File: config.mk
export PLATFORM = ihp-sg13g2
export DESIGN_NAME = el2_lsu_dccm_rmw
export DESIGN_NICKNAME = d
export VERILOG_FILES = /design/src/rtl/el2_lsu_dccm_rmw_pkg.sv /design/src/rtl/el2_lsu_dccm_rmw_ecc_gen.sv /design/src/rtl/el2_lsu_dccm_rmw.sv
export SDC_FILE = /design/constraint.sdc
export NUM_CORES = 1
export LEC_CHECK = 0
export BUFFER_PORTS_ARGS = -buffer_cell sg13g2_buf_2
export CAP_MARGIN = 25
export CORE_ASPECT_RATIO = 1.25
export CORE_MARGIN = 17
export CORE_UTILIZATION = 40
export CTS_BUF_LIST = sg13g2_buf_4
export CTS_CLUSTER_DIAMETER = 200
export CTS_CLUSTER_SIZE = 5
export DETAILED_ROUTE_END_ITERATION = 8
export PLACE_DENSITY = 0.68
export RECOVER_POWER = 50
export SLEW_MARGIN = 25
export SYNTH_ARGS = -nofsm -noshare
export SYNTH_HDL_FRONTEND = slang
export SYNTH_SLANG_ARGS = --single-unit
File: constraint.sdc
create_clock -name clk -period 3 [get_ports clk]
set_clock_uncertainty 0.1 [all_clocks]
set_input_delay 0.6 -clock clk [delete_from_list [all_inputs] [get_ports clk]]
set_output_delay 0.6 -clock clk [all_outputs]
set_load 0.02 [all_outputs]
File: src/rtl/el2_lsu_dccm_rmw_pkg.sv
// Shared types and helpers for the DCCM store-merge / port-arbitration stage.
package el2_lsu_dccm_rmw_pkg;

    localparam int unsigned DCCM_BITS        = 16;
    localparam int unsigned DCCM_BANK_BITS   = 2;
    localparam int unsigned DCCM_DATA_WIDTH  = 32;
    localparam int unsigned DCCM_FDATA_WIDTH = 39;
    localparam int unsigned DCCM_ECC_WIDTH   = DCCM_FDATA_WIDTH - DCCM_DATA_WIDTH;

    typedef enum logic [1:0] {
        IDLE = 2'b00,
        RD   = 2'b01,
        WR   = 2'b10
    } rmw_state_t;

    typedef enum logic [1:0] {
        SZ_BYTE    = 2'b00,
        SZ_HALF    = 2'b01,
        SZ_WORD    = 2'b10,
        SZ_ILLEGAL = 2'b11
    } st_size_t;

    typedef struct packed {
        logic [DCCM_BITS-1:0]       addr_lo;
        logic [DCCM_BITS-1:0]       addr_hi;
        logic [1:0]                 size;
        logic [DCCM_DATA_WIDTH-1:0] data;
    } st_req_t;

    // Illegal size 3 behaves as a word store.
    function automatic logic [1:0] eff_size(input logic [1:0] size);
        return (size == SZ_ILLEGAL) ? SZ_WORD : size;
    endfunction

    // Last byte address of a store; wraps at the top of the DCCM.
    function automatic logic [DCCM_BITS-1:0] store_addr_hi(input logic [DCCM_BITS-1:0] addr,
                                                           input logic [1:0] size);
        logic [DCCM_BITS-1:0] nbytes;
        nbytes = DCCM_BITS'(1) << eff_size(size);
        return addr + nbytes - DCCM_BITS'(1);
    endfunction

    // Byte enables over {hi word, lo word} for a store starting at byte offset off.
    function automatic logic [7:0] byte_mask(input logic [1:0] off, input logic [1:0] size);
        logic [7:0] m;
        case (eff_size(size))
            SZ_BYTE: m = 8'b0000_0001;
            SZ_HALF: m = 8'b0000_0011;
            default: m = 8'b0000_1111;
        endcase
        return m << off;
    endfunction

    // Right-justified store data with bytes beyond the store size cleared.
    function automatic logic [DCCM_DATA_WIDTH-1:0] size_data(input logic [DCCM_DATA_WIDTH-1:0] data,
                                                             input logic [1:0] size);
        case (eff_size(size))
            SZ_BYTE: return {24'h0, data[7:0]};
            SZ_HALF: return {16'h0, data[15:0]};
            default: return data;
        endcase
    endfunction

endpackage

File: src/rtl/el2_lsu_dccm_rmw_ecc_gen.sv
// 32-bit to 7-bit SECDED check-bit generator (Hamming + overall parity).
module el2_lsu_dccm_ecc_gen
    import el2_lsu_dccm_rmw_pkg::*;
(
    input  logic [DCCM_DATA_WIDTH-1:0] data,
    output logic [DCCM_ECC_WIDTH-1:0]  ecc
);

    logic [5:0] hamming;

    assign hamming[0] = ^(data & 32'h56AA_AD5B);
    assign hamming[1] = ^(data & 32'h9B33_366D);
    assign hamming[2] = ^(data & 32'hE3C3_C78E);
    assign hamming[3] = ^(data & 32'h03FC_07F0);
    assign hamming[4] = ^(data & 32'h03FF_F800);
    assign hamming[5] = ^(data & 32'hFC00_0000);

    assign ecc = {^{data, hamming}, hamming};

endmodule

File: src/rtl/el2_lsu_dccm_rmw.sv
// DCCM port owner: arbitrates loads vs stores and merges sub-word/misaligned stores via read-modify-write.
module el2_lsu_dccm_rmw
    import el2_lsu_dccm_rmw_pkg::*;
(
    input  logic                        clk,
    input  logic                        rst_l,
    input  logic                        st_valid,
    output logic                        st_ready,
    input  logic [DCCM_BITS-1:0]        st_addr,
    input  logic [1:0]                  st_size,
    input  logic [DCCM_DATA_WIDTH-1:0]  st_data,
    input  logic                        ld_valid,
    input  logic [DCCM_BITS-1:0]        ld_addr_lo,
    input  logic [DCCM_BITS-1:0]        ld_addr_hi,
    output logic                        ld_grant,
    output logic                        ld_rd_valid,
    output logic [DCCM_FDATA_WIDTH-1:0] ld_rd_data_lo,
    output logic [DCCM_FDATA_WIDTH-1:0] ld_rd_data_hi,
    output logic                        dccm_wren,
    output logic                        dccm_rden,
    output logic [DCCM_BITS-1:0]        dccm_wr_addr_lo,
    output logic [DCCM_BITS-1:0]        dccm_wr_addr_hi,
    output logic [DCCM_BITS-1:0]        dccm_rd_addr_lo,
    output logic [DCCM_BITS-1:0]        dccm_rd_addr_hi,
    output logic [DCCM_FDATA_WIDTH-1:0] dccm_wr_data_lo,
    output logic [DCCM_FDATA_WIDTH-1:0] dccm_wr_data_hi,
    input  logic [DCCM_FDATA_WIDTH-1:0] dccm_rd_data_lo,
    input  logic [DCCM_FDATA_WIDTH-1:0] dccm_rd_data_hi,
    output logic                        busy
);

    rmw_state_t state, state_nxt;
    st_req_t    req_q, req_d;
    logic [7:0] mask_q, mask_d;

    logic                       misaligned;
    logic [63:0]                st_shift;
    logic [63:0]                rd_word;
    logic [63:0]                merged;
    logic [DCCM_ECC_WIDTH-1:0]  ecc_lo, ecc_hi;

    assign busy          = (state != IDLE);
    assign ld_rd_data_lo = dccm_rd_data_lo;
    assign ld_rd_data_hi = dccm_rd_data_hi;
    assign misaligned    = (req_q.addr_lo[DCCM_BITS-1:2] != req_q.addr_hi[DCCM_BITS-1:2]);

    // Byte merge of store data over the old words read in RD (ECC bits of the read are ignored).
    assign st_shift = 64'(size_data(req_q.data, req_q.size)) << {req_q.addr_lo[1:0], 3'b000};
    assign rd_word  = {dccm_rd_data_hi[DCCM_DATA_WIDTH-1:0], dccm_rd_data_lo[DCCM_DATA_WIDTH-1:0]};

    always_comb begin
        merged = rd_word;
        for (int b = 0; b < 8; b++) begin
            if (mask_q[b]) merged[8*b +: 8] = st_shift[8*b +: 8];
        end
    end

    el2_lsu_dccm_ecc_gen u_ecc_lo (.data(merged[31:0]),  .ecc(ecc_lo));
    el2_lsu_dccm_ecc_gen u_ecc_hi (.data(merged[63:32]), .ecc(ecc_hi));

    always_ff @(posedge clk or negedge rst_l) begin
        if (!rst_l) begin
            state       <= IDLE;
            req_q       <= '0;
            mask_q      <= '0;
            ld_rd_valid <= 1'b0;
        end else begin
            state       <= state_nxt;
            req_q       <= req_d;
            mask_q      <= mask_d;
            ld_rd_valid <= ld_grant;
        end
    end

    always_comb begin
        state_nxt       = state;
        req_d           = req_q;
        mask_d          = mask_q;
        ld_grant        = 1'b0;
        st_ready        = 1'b0;
        dccm_rden       = 1'b0;
        dccm_rd_addr_lo = '0;
        dccm_rd_addr_hi = '0;
        dccm_wren       = 1'b0;
        dccm_wr_addr_lo = '0;
        dccm_wr_addr_hi = '0;
        dccm_wr_data_lo = '0;
        dccm_wr_data_hi = '0;
        case (state)
            IDLE: begin
                ld_grant = ld_valid;
                st_ready = ~ld_valid;
                if (ld_valid) begin
                    dccm_rden       = 1'b1;
                    dccm_rd_addr_lo = ld_addr_lo;
                    dccm_rd_addr_hi = ld_addr_hi;
                end else if (st_valid) begin
                    req_d.addr_lo = st_addr;
                    req_d.addr_hi = store_addr_hi(st_addr, st_size);
                    req_d.size    = st_size;
                    req_d.data    = st_data;
                    mask_d        = byte_mask(st_addr[1:0], st_size);
                    state_nxt     = (eff_size(st_size) == SZ_WORD && st_addr[1:0] == 2'b00) ? WR : RD;
                end
            end
            RD: begin
                dccm_rden       = 1'b1;
                dccm_rd_addr_lo = req_q.addr_lo;
                dccm_rd_addr_hi = req_q.addr_hi;
                state_nxt       = WR;
            end
            WR: begin
                dccm_wren       = 1'b1;
                dccm_wr_addr_lo = req_q.addr_lo;
                dccm_wr_addr_hi = req_q.addr_hi;
                dccm_wr_data_lo = {ecc_lo, merged[31:0]};
                dccm_wr_data_hi = misaligned ? {ecc_hi, merged[63:32]} : {ecc_lo, merged[31:0]};
                state_nxt       = IDLE;
            end
            default: state_nxt = IDLE;
        endcase
    end

endmodule
==> results of run 1 <==
where the power goes:
| group | total [W] | internal [W] | switching, W |
|---|---|---|---|
| registers | 0.00181 | 0.00163 | 0.000181 |
| logic | 0.00306 | 0.00139 | 0.00167 |
| clock network | 0.000447 | 0.000210 | 0.000236 |
| total | 0.00532 | 0.00323 | 0.00209 |
through the flow:
stage	setup TNS, ps	instance area (µm²)	utilization	hold WS (ps)
after floorplan	0	13400	-	152
after global placement	0	16200	0.496	170
after detailed placement	0	16200	0.496	184
after CTS	0	16700	0.509	197
after global routing	-475	17100	0.522	216
final	0	17100	0.522	189
logic make-up (layout without fill, tap and decap cells):
group | after synthesis | count (layout) | share of synthesized area
buffers and inverters | 208 | 618 | 0.126
muxes | 80 | 80 | 0.108
DFF | 76 | 76 | 0.277
AOI/OAI and AO/OA | 196 | 196 | 0.149
and+or+nand+nor | 280 | 280 | 0.173
xor gates and xnor gates | 153 | 153 | 0.165
sequential cells by signal, summed over array words and instances, names as in the netlist:
| signal | cells |
|---|---|
| req_q | 66 |
| ld_rd_valid | 1 |
| mask_q | 7 |
| state | 2 |
routing by layer:
layer   global-route usage  share of wire  vias up
Metal1                   -              -     4107
Metal2               0.276           0.47     3906
Metal3               0.189           0.46      369
Metal4             0.00358          0.063        6
Metal5                   0        0.00030        -
worst paths after layout:
path	start	end	slack [ps]	cells past startpoint
max	req_q[50]	dccm_wr_data_hi[38]	30	13
min	state[1]	state[1]	190	1
max reg2reg	state[1]	req_q[25]	1580	6
min reg2reg	state[1]	state[1]	190	1
max in group asynchronous	rst_l	req_q[27]	1530	4
min in group asynchronous	rst_l	req_q[65]	530	1
synthesized netlist by cell type (all sizes together):
master / instances / area, µm²
and2: 59 / 535
nand2: 56 / 406
o21ai: 61 / 553
xnor2: 100 / 1450
nand3: 9 / 81.6
xor2: 53 / 769
and4: 2 / 29.0
nand3b: 7 / 88.9
nand2b: 2 / 18.1
nand4: 2 / 21.8
buf: 160 / 1430
dfrbpq: 76 / 3720
and3: 7 / 88.9
nor2: 111 / 820
inv: 48 / 269
nor2b: 11 / 99.8
or3: 2 / 25.4
or2: 6 / 54.4
a21oi: 37 / 347
a22oi: 84 / 911
a221oi: 7 / 102
a21o: 7 / 88.9
nor3: 4 / 36.3
mux2: 80 / 1460
nor4: 2 / 21.8
placed cells by master, fill, tap and decap left out, drive strengths merged:
cell,synthesis,routed
and4,2,2
nand2,56,56
nor4,2,2
nand4,2,2
mux2,80,80
o21ai,61,61
a22oi,84,84
nor3,4,4
a221oi,7,7
nor2,111,111
xnor2,100,100
nand2b,2,2
xor2,53,53
or3,2,2
buf,160,566
and2,59,59
dfrbpq,76,76
nand3b,7,7
or2,6,6
a21o,7,7
a21oi,37,37
and3,7,7
inv,48,52
nor2b,11,11
nand3,9,9
cell type report:
type / count / area (µm²)
fill: 1990 / 15600
sequential: 76 / 3730
clock buffer: 17 / 247
clock inverter: 4 / 21.8
multi-input combinational: 709 / 8080
inverter: 48 / 269
timing repair buffer: 549 / 4700
critical path: cells and delay by family (launching register included):
| kind | cells | cell delay (ps) |
|---|---|---|
| flip-flops | 1 | 220 |
| AO/OA/AOI/OAI | 3 | 440 |
| buffers and inverters | 3 | 310 |
| XOR/XNOR | 7 | 1020 |
what timing repair did:
item | 4_1_cts | 5_1_grt
setup endpoints to repair | 7 | 12
pin swaps | 14 | 61
hold buffers | 0 | 0
setup buffers | 15 | 47
gates cloned | 0 | 0
resized for setup | 17 | 28
==> flow_results.org, run 1 <==
** STA
- Timing would allow up to roughly 340 MHz.
- Pins over their fanout limit :: 1
- Setup slack closes at around 29 ps.
- Dividing the final minimum period by the clock period gives 0.990.
- The final-report max-slew violation count is 0.
- Setup repair after global routing could not meet its margin everywhere.
- After layout, the minimum clock period comes to just under 3000 ps.
- Total setup violations reported at the end of the flow :: 0
- Least-Margin Pin Slew :: 364 ps
- The number of hold-slack violations in the final timing report is 0.
- Normalized max-slew margin :: 0.855

** Worst setup path
- Crit Path Category :: reg2out
- Walking the worst path, the cells encountered are buf_8 > buf_4 > o21ai_1 > xor2_1 > a22oi_1 > xor2_1 > xnor2_1 > xnor2_1 > xnor2_1 > xor2_1 > xnor2_1 > o21ai_1 > buf_2.
- Data arrival time of the critical path :: 2270 ps
- The largest individual stage delay along the critical path comes from the cell sg13g2_dfrbpq_2.
- Among the stages of the critical path, the cell type that occurs most often is sg13g2_xnor2_1.
- The worst setup path is launched from a register.
- Peak per-stage delay on the critical path :: around 220 ps
- CP required :: 2300 ps
- Along the worst path, the maximum fanout reaches 8.
- STA classifies the critical path endpoint as an output port.

** Drt
- Remaining number of nets flagged by the antenna check after routing :: 0
- Summing over every cut layer, the via total after detailed routing is 8388.
- After detailed routing, the average wire length per cell comes to 31.0 µm.
- Dividing the detail-routed via count by the number of cells gives 5.98.
- After detailed routing, the wire length on Metal2 is a little over 20000 µm.
- After detailed routing, the Metal4 layer carries between 2000 and 3000 µm of wire.
- The final layout contains routed wiring with a total length of between 40000 and 50000 µm.
- After detailed routing, the number of remaining DRC violations is 0.
- Wire segments on Metal3 add up to roughly 20000 µm in the final route.
- The first detailed-routing pass took 4 iterations.
- Count of routing violations after the opening detailed-route iteration :: ~530

** Power and ir drop
- Overall power after layout :: roughly 0.0053 W
- Dividing total power by cell area gives a power density of approximately 310 mW/mm².
- The analysis attributes to cell leakage a power of around 1100 nW.
- IR Drop Worst-Case VDD :: between 7 and 8 mV

** Min path
- Kind of path behind the tightest hold check :: reg2reg

** Floorplan
- The die is approximately 240 µm tall.
- Die area :: roughly 0.047 mm²
- Effective utilization at floorplan :: 0.411
- Row generation in the floorplan step produced 53 rows.
- During tapcell insertion the tool placed 0 well taps.
- Measured along the x axis, the die boundary spans roughly 200 µm.
- The core region is 0.0327 mm².
- Pin placement for this block handled about 400 I/O pins.

** Logic synthesis
- Total standard cell area after synthesis :: 0.0134 mm²
- Synthesis produced a netlist with a net count of approximately 1.2k.
- Synth warnings :: 1
- Post-synthesis sequential area ratio :: 0.277
- Syn Inst Count :: between 900 and 1k
- The synthesized netlist contains 33 unique library cells.
- After synthesis, the mean cell area works out to 13.5 µm².
- After synthesis the netlist holds a flip-flop and latch count of 76.

** Status
- The run finished, with violations left.
- Violated checks :: fanout limit

** Clock network
- The tree is rooted in a sg13g2_buf_4.
- The H-tree was split into 4 levels.
- Total number of clock tree sinks :: 76
- For the worst-skew pair, the clock arrives at the later sink with an insertion delay of 280 ps.
- Clock transition time at the flip-flop clock pins of the worst setup and hold paths :: roughly 40 ps
- CTS tree :: built
- Counting the buffers created by CTS gives 17.
- The clock passes through at most 2 buffers.

** Layout
- Post-synthesis to final-layout area growth :: 27.0%
- Fraction of layout cells with a size suffix above 1 :: 0.273
- The repair_antennas step left the layout with diodes totalling 0.
- Layout net count :: 1565
- Final cell count without fillers :: between 1k and 1.5k

** Placement
- Detailed placement ended at an HPWL of 37600 µm.
- At the end of routability-driven placement, the weighted congestion stood at 0.624.
- The number of placed instances, taps included, is 1320.
- At the placement stage, the worst setup path has a slack of roughly 130 ps.
- During placement, the flow inserted port buffers numbering 361.

** Global route
- The initial antenna violation count came to 0.
- The first global-routing pass estimated 61100 µm of wire.
- Overall global routing resource usage :: 0.115
- The number of global-route vias before repair came to roughly 8k.
- GRT Residual Overflow :: 0
- Entering global routing, the biggest net connects 17 pins.

** Flow run
- The tool flagged a number of max-cap violations equal to 0.
Power figures use the tool's default switching activity.
==> run 2: changes to the inputs <==
- CTS_BUF_LIST: sg13g2_buf_4 -> sg13g2_buf_4 sg13g2_buf_8
==> run 2 against run 1 <==
  * The run still ends with fanout limit unresolved
  * Flip-flop and latch count unchanged
  * Fmax rose by 1.5%
  * Total power grew 1.9%
  * Largest cell class unchanged
==> flow_results.org, run 2 (synthesized netlist as in run 1, its figures left out) <==
** Worst setup path
- The count of cells along the worst register-to-register path came to 6 (unchanged).
- In this run the worst setup path begins at req_q[32].
- Endpoint type of the worst setup path :: output port
- Crit Path Category :: reg2out
- Peak per-stage delay on the critical path :: 270 ps (+50 ps)
- The number of stages on the worst setup path is 12 (-1).
- CP Buf/Inv Count :: 1 (-2)
- In this run the critical register-to-register path is launched from state[1].
- Slowest stage cell on the critical path :: sg13g2_dfrbpq_1
- Traced cell by cell, the critical path runs through o21ai_1 > o21ai_1 > a22oi_1 > a21o_1 > xor2_1 > xor2_1 > xnor2_1 > xnor2_1 > xor2_1 > xnor2_1 > o21ai_1 > buf_2.
- The slack of the worst reg-to-reg path came to 1580 ps (about the same).
- Critical path's top delay family :: XOR/XNOR gates
- Critical path startpoint category :: register
- The critical-path maximum fanout is 8 (unchanged).
- Reg-to-reg critical path endpoint :: req_q[25]
- The worst endpoint required time came to 2300 ps (about the same).
- Data arrival time of the critical path :: 2230 ps (-40 ps)
- The critical path ends at dccm_wr_data_hi[38].

** Status
- Violated checks :: fanout limit
- Outcome :: finished with violations

** Drt
- Aggregate routed wire length :: 43100 µm (-0.76%)
- The average routed wire per standard cell is 31.1 µm (+0.53%).
- Remaining number of nets flagged by the antenna check after routing :: 0 (unchanged)
- DRC violations left :: 0 (unchanged)
- Total vias in the final route :: 8240 (-1.8%)
- Length of routed wiring on Metal2 :: 20500 µm (-0.50%)
- Top routing layer in use :: Metal5
- The detailed-router iteration count before antenna repair came to 5 (+1).
- Sum of Metal3 wire segment lengths after detailed routing :: 20000 µm (-1.1%)
- Metal4 Wirelength :: 2680 µm (-1.8%)
- The initial detailed-routing violation count was 523 (-1.1%).
- The mean number of vias per cell is 5.95 (-0.49%).

** Layout
- The final core area utilization was 0.520 (-0.00200).
- In the final layout, the registers with the most flip-flops are req_q: 66 flops, mask_q: 7 flops, state: 2 flops.
- The final antenna diode count came to 0 (unchanged).
- The library cell used most frequently in the layout, excluding fill and tap cells, is sg13g2_buf_2.
- Counting flops per register, the top entry is req_q.
- Post-synthesis to final-layout area growth :: 26.5%
- The top cell types in the final layout, fill and taps aside, are sg13g2_buf_2 (304), sg13g2_buf_1 (220), sg13g2_nor2_1 (106), sg13g2_xnor2_1 (100), sg13g2_a22oi_1 (84).
- The flip-flop count of the largest register, all copies and words added was 66 (unchanged).
- The ratio of cells with drive above 1 in the final layout came to 0.259 (-0.0138).
- The number of nets in the finished design was 1547 (-1.2%).

** STA
- The final-report max-slew violation count is 0 (unchanged).
- Portion of the clock cycle consumed by the worst path in the final layout :: 0.976 (-0.0149)
- Final Worst Setup Slack :: 73.2 ps (+44.7 ps)
- Post-layout minimum cycle time :: 2930 ps (-44.7 ps)
- Hold violation count in the final report :: 0 (unchanged)
- Pins over their fanout limit :: 1 (unchanged)
- The sum of negative setup slack was 0 ps (unchanged).
- The highest attainable clock frequency is 342 MHz (+1.5%).
- The max-slew headroom at the worst pin was 0.846 (-0.00880).
- Fin Hold WS :: 185 ps (-3.67 ps)
- Least-Margin Pin Slew :: 386 ps (+22.1 ps)
- The setup-violating endpoint count in the final report came to 0 (unchanged).

** Clock network
- The largest buffer count on any clock path was 2 (unchanged).
- Worst-skew pair later-pin latency :: 220 ps (-60 ps)
- Clock root cell :: sg13g2_buf_8
- The CTS buffer count came to 17 (unchanged).
- CTS tree :: built
- Total number of clock tree sinks :: 76 (unchanged)
- The number of levels the H-tree was split into was 4 (unchanged).
- Clock transition time at the flip-flop clock pins of the worst setup and hold paths :: 30 ps (about the same)
- The number of hold-repair buffers added at the cts stage came to 0 (unchanged).

** Power and ir drop
- IR Drop Worst-Case VDD :: 7.98 mV (+6.1%)
- Lkg Pwr :: 1080 nW (+0.99%)
- PwrDens :: 319 mW/mm² (+2.3%)

** Global route
- The overall overflow remaining after global route came to 0 (unchanged).
- Pin count of the biggest net entering global routing :: 17 (unchanged)
- Initial antenna violation count :: 0 (unchanged)
- Wire length of the first global-routing pass :: 61000 µm (-0.17%)
- Overall global routing resource usage :: 0.115 (about the same)
- The number of global-route vias before repair came to 8010 (-0.35%).

** Floorplan
- Core box area :: 0.0327 mm² (unchanged)
- The floorplan die width was 198 µm (unchanged).
- The height of the chip is 239 µm (unchanged).
- Effective utilization at floorplan :: 0.411 (unchanged)
- The die area came to 0.0473 mm² (unchanged).
- The tap cell instance count is 0 (unchanged).
- The number of core rows is 53 (unchanged).
- Top Ports :: 390 (unchanged)

** Flow run
- Maximum Capacitance Violations :: 0 (unchanged)

** Placement
- Half-perimeter wire length after detailed placement :: 37600 µm (unchanged)
- # port buffers :: 361 (unchanged)
- The final RePlAce weighted congestion was 0.624 (unchanged).
- The worst slack after detailed placement is 130 ps (unchanged).

** Min path
- Kind of path behind the tightest hold check :: reg2reg
## run 2: cell types whose count changed in the layout (fill, tap and decap cells not counted), sizes merged
cell  before  now
buf      566  548
## run 2: power by group
| group | switching [W] | internal, W |
|---|---|---|
| clock network | 0.000272 | 0.000416 |
| registers | 0.000182 | 0.00163 |
| logic | 0.00161 | 0.00131 |
## run 2: metal layers
layer / track usage / up-vias
Metal3: 0.188 / 332
Metal5: 0 / -
Metal4: 0.00468 / 9
Metal1: - / 4075
Metal2: 0.276 / 3824
## run 2: worst min-delay path by stage
stage / startpoint / to / slack, ps / cells after the start
after floorplan: state[1] / state[1] / 150 / 1
after global placement: state[1] / state[1] / 170 / 1
after detailed placement: state[1] / state[1] / 180 / 1
after CTS: state[1] / state[1] / 190 / 1
after global routing: state[1] / state[1] / 210 / 1
final: state[1] / state[1] / 190 / 1
## run 2: metrics by stage
step,power [W],std cells,cell area [µm²]
2_1_floorplan,0.00380,993,13400
3_3_place_gp,0.00457,1320,16200
3_5_place_dp,0.00460,1320,16200
4_1_cts,0.00531,1345,16700
5_1_grt,0.00572,1385,17000
6_report,0.00542,1385,17000
## run 2: layout make-up
| type | instances | area, µm² |
|---|---|---|
| clock inverter | 4 | 21.8 |
| fill | 1973 | 15700 |
| inverter | 48 | 267 |
| sequential | 76 | 3730 |
| clock buffer | 17 | 401 |
| multi-input combinational | 709 | 8070 |
| timing repair buffer | 531 | 4500 |
## run 2: what timing repair did
item / 4_1_cts / 5_1_grt
pin swaps: 3 / 49
setup buffers: 4 / 40
resized for setup: 5 / 32
setup endpoints to repair: 3 / 9
==> run 3: changes to the inputs <==
- RECOVER_POWER: 50 -> 25
==> run 3 against run 2 <==
  * The flow still finishes with violations (fanout limit)
  * Sequential power barely moved
  * Largest power group unchanged
  * Total power is essentially flat
  * First-iteration DRC count decreased by 9.9%
  * Flip-flop and latch count unchanged
  * Register-to-register slack about the same
  * Final cell count did not move
  * Die area stayed put
  * Cell area increased by 0.71%
==> flow_results.org, run 3 (synthesized netlist as in run 1, its figures left out) <==
** Drt
- The average routed wire per standard cell was 31.2 µm (+0.16%).
- The total via count in the routed design was 8251 (+0.13%).
- The routed wire length came to 43200 µm (+0.16%).
- Count of TritonRoute iterations in the first routing pass :: 4 (-1)
- The initial detailed-routing violation count is 471 (-9.9%).
- Routed via count divided by cell count :: 5.96 (+0.13%)
- The detailed-route DRC error count was 0 (unchanged).
- The remaining antenna violation count was 0 (unchanged).

** Worst setup path
- The count of cells along the worst register-to-register path came to 6 (unchanged).
- Endpoint type of the worst setup path :: output port
- For this design, the slowest cell found on the critical path is sg13g2_dfrbpq_2.
- Data arrival time of the critical path :: 2230 ps (about the same)
- The cell that appears most often on the critical path is sg13g2_xnor2_1.
- Maximum fanout along the worst path :: 6 (-2)
- The worst register-to-register path ends at req_q[25].
- Peak per-stage delay on the critical path :: 210 ps (-60 ps)
- The startpoint identified for the worst register-to-register timing path is state[1].
- Crit Path Category :: reg2out
- CP required :: 2300 ps (about the same)
- The worst setup path is launched from a register.
- The slack of the worst reg-to-reg path was 1580 ps (about the same).
- The buffering stage count on the worst path with inverters included is 2 (+1).
- Critical path's top delay family :: XOR/XNOR gates
- Cell breakdown of the critical path :: buf_8 > or2_1 > a22oi_1 > nor2b_1 > a221oi_1 > xor2_1 > xnor2_1 > xnor2_1 > xnor2_1 > xnor2_1 > xnor2_1 > o21ai_1 > buf_2

** Clock network
- CTS Buf Count :: 17 (unchanged)
- CTS hold repair buffers :: 0 (unchanged)
- The largest buffer count on any clock path was 2 (unchanged).
- The number of clock sinks seen by CTS was 76 (unchanged).
- Worst-skew pair later-pin latency :: 220 ps (about the same)
- Clock transition time at the flip-flop clock pins of the worst setup and hold paths :: 30 ps (about the same)
- The number of levels the H-tree was split into was 4 (unchanged).
- CTS tree :: built
- In this run the clock root is driven by a sg13g2_buf_8.

** Layout
- Top reg by flops :: req_q
- Leaving out fill and tap cells, the most frequent cell in the layout is sg13g2_buf_2.
- Regs by FF count :: req_q: 66 flops, mask_q: 7 flops, state: 2 flops
- Fraction of layout cells with a size suffix above 1 :: 0.307 (+0.0477)
- Most frequent cells in the layout :: sg13g2_buf_2 (369), sg13g2_buf_1 (155), sg13g2_nor2_1 (106), sg13g2_xnor2_1 (100), sg13g2_a22oi_1 (84)
- The number of nets in the finished design is 1547 (unchanged).
- Diode insertion count for antenna repair :: 0 (unchanged)
- Largest register FFs :: 66 (unchanged)
- Final Cell Area :: 0.0171 mm² (+0.71%)
- Post-synthesis to final-layout area growth :: 27.4%
- Post-layout utilization of the core :: 0.523 (+0.00366)

** Floorplan
- The floorplan die width was 198 µm (unchanged).
- Num rows :: 53 (unchanged)
- The die area is 0.0473 mm² (unchanged).
- The core area came to 0.0327 mm² (unchanged).
- Top Ports :: 390 (unchanged)
- The tap cell instance count came to 0 (unchanged).
- The starting density of the core is 0.411 (unchanged).
- The height of the chip came to 239 µm (unchanged).

** STA
- Achievable Freq :: 341 MHz (-0.14%)
- The max-fanout violation count was 1 (unchanged).
- The sum of negative setup slack came to 0 ps (unchanged).
- Hold violation count in the final report :: 0 (unchanged)
- Post-layout minimum cycle time :: 2930 ps (+4.22 ps)
- Fin Hold WS :: 184 ps (-0.673 ps)
- Total setup violations reported at the end of the flow :: 0 (unchanged)
- Portion of the clock cycle consumed by the worst path in the final layout :: 0.977 (+0.00141)
- Normalized max-slew margin :: 0.855 (+0.00883)
- Total count of max-transition violations in the final report :: 0 (unchanged)
- Least-Margin Pin Slew :: 364 ps (-22.1 ps)

** Global route
- Pin count of the biggest net entering global routing :: 17 (unchanged)
- The initial antenna violation count came to 0 (unchanged).
- Via count of the first global-routing pass :: 8010 (unchanged)
- Wire length of the first global-routing pass :: 61000 µm (unchanged)
- Overall global routing resource usage :: 0.115 (unchanged)
- The overall overflow remaining after global route came to 0 (unchanged).

** Placement
- Half-perimeter wire length after detailed placement :: 37600 µm (unchanged)
- The number of buffers inserted by port buffering was 361 (unchanged).
- The cell area reported after detailed placement is 0.0162 mm² (unchanged).
- The final RePlAce weighted congestion came to 0.624 (unchanged).

** Min path
- Launch point of the worst hold path :: state[1]
- WHS Path Cells :: 1 (unchanged)
- The worst hold path terminates at state[1].
- Kind of path behind the tightest hold check :: reg2reg

** Power and ir drop
- The leakage power total was 1080 nW (+0.18%).
- The overall power of the completed layout was 0.00543 W (about the same).
- The ratio of total power to cell area came to 317 mW/mm² (-0.63%).
- The peak ir drop on the vdd network came to 8.01 mV (+0.35%).

** Status
- The flow ran to the end, but the final reports show violations.
- The checks that failed: fanout limit.

** Flow run
- The count of maximum capacitance violations was 0 (unchanged).
run 3: cell types whose count changed in the layout (fill, tap and decap cells not counted):
cell,change
sg13g2_buf_1,-65
sg13g2_buf_2,+65
sg13g2_inv_1,-1
sg13g2_inv_2,+1
run 3: timing repair:
action,CTS,global route
setup endpoints to repair,3,9
setup buffers,4,40
pin swaps,3,49
resized for setup,5,32
run 3: metal layers:
| layer | track usage | vias up | part of all wire | wire length, µm |
|---|---|---|---|---|
| Metal3 | 0.188 | 337 | 0.46 | 20000 |
| Metal4 | 0.00468 | 6 | 0.059 | 2550 |
| Metal5 | 0 | - | 0.0010 | 44 |
| Metal1 | - | 4077 | - | - |
| Metal2 | 0.276 | 3831 | 0.48 | 20600 |
run 3: cell type report:
class	instances	area (µm²)
clock inverter	4	21.8
sequential	76	3730
timing repair buffer	531	4620
clock buffer	17	401
inverter	48	269
fill	1936	15600
multi-input combinational	709	8070
run 3: power breakdown:
group	internal, W	switching (W)	total (W)
clock	0.000416	0.000273	0.000690
combinational	0.00132	0.00160	0.00292
sequential	0.00163	0.000181	0.00182
total	0.00337	0.00206	0.00543
run 3: worst max-delay path by stage:
stage	from	to	slack (ps)	cells past startpoint
detailed placement	dccm_rd_data_hi[31]	dccm_wr_data_hi[38]	130	13
global placement	dccm_rd_data_lo[6]	dccm_wr_data_hi[38]	150	12
finish	req_q[33]	dccm_wr_data_hi[38]	70	13
global route	req_q[32]	dccm_wr_data_hi[38]	-90	12
floorplan	dccm_rd_data_lo[1]	dccm_wr_data_hi[38]	330	11
CTS	req_q[33]	dccm_wr_data_hi[38]	7	13
run 3: per-stage QoR:
stage | worst slack [ps] | instances
floorplan | 325 | 993
global placement | 155 | 1320
detailed placement | 130 | 1320
CTS | 7.34 | 1345
global route | -91.0 | 1385
finish | 69.0 | 1385
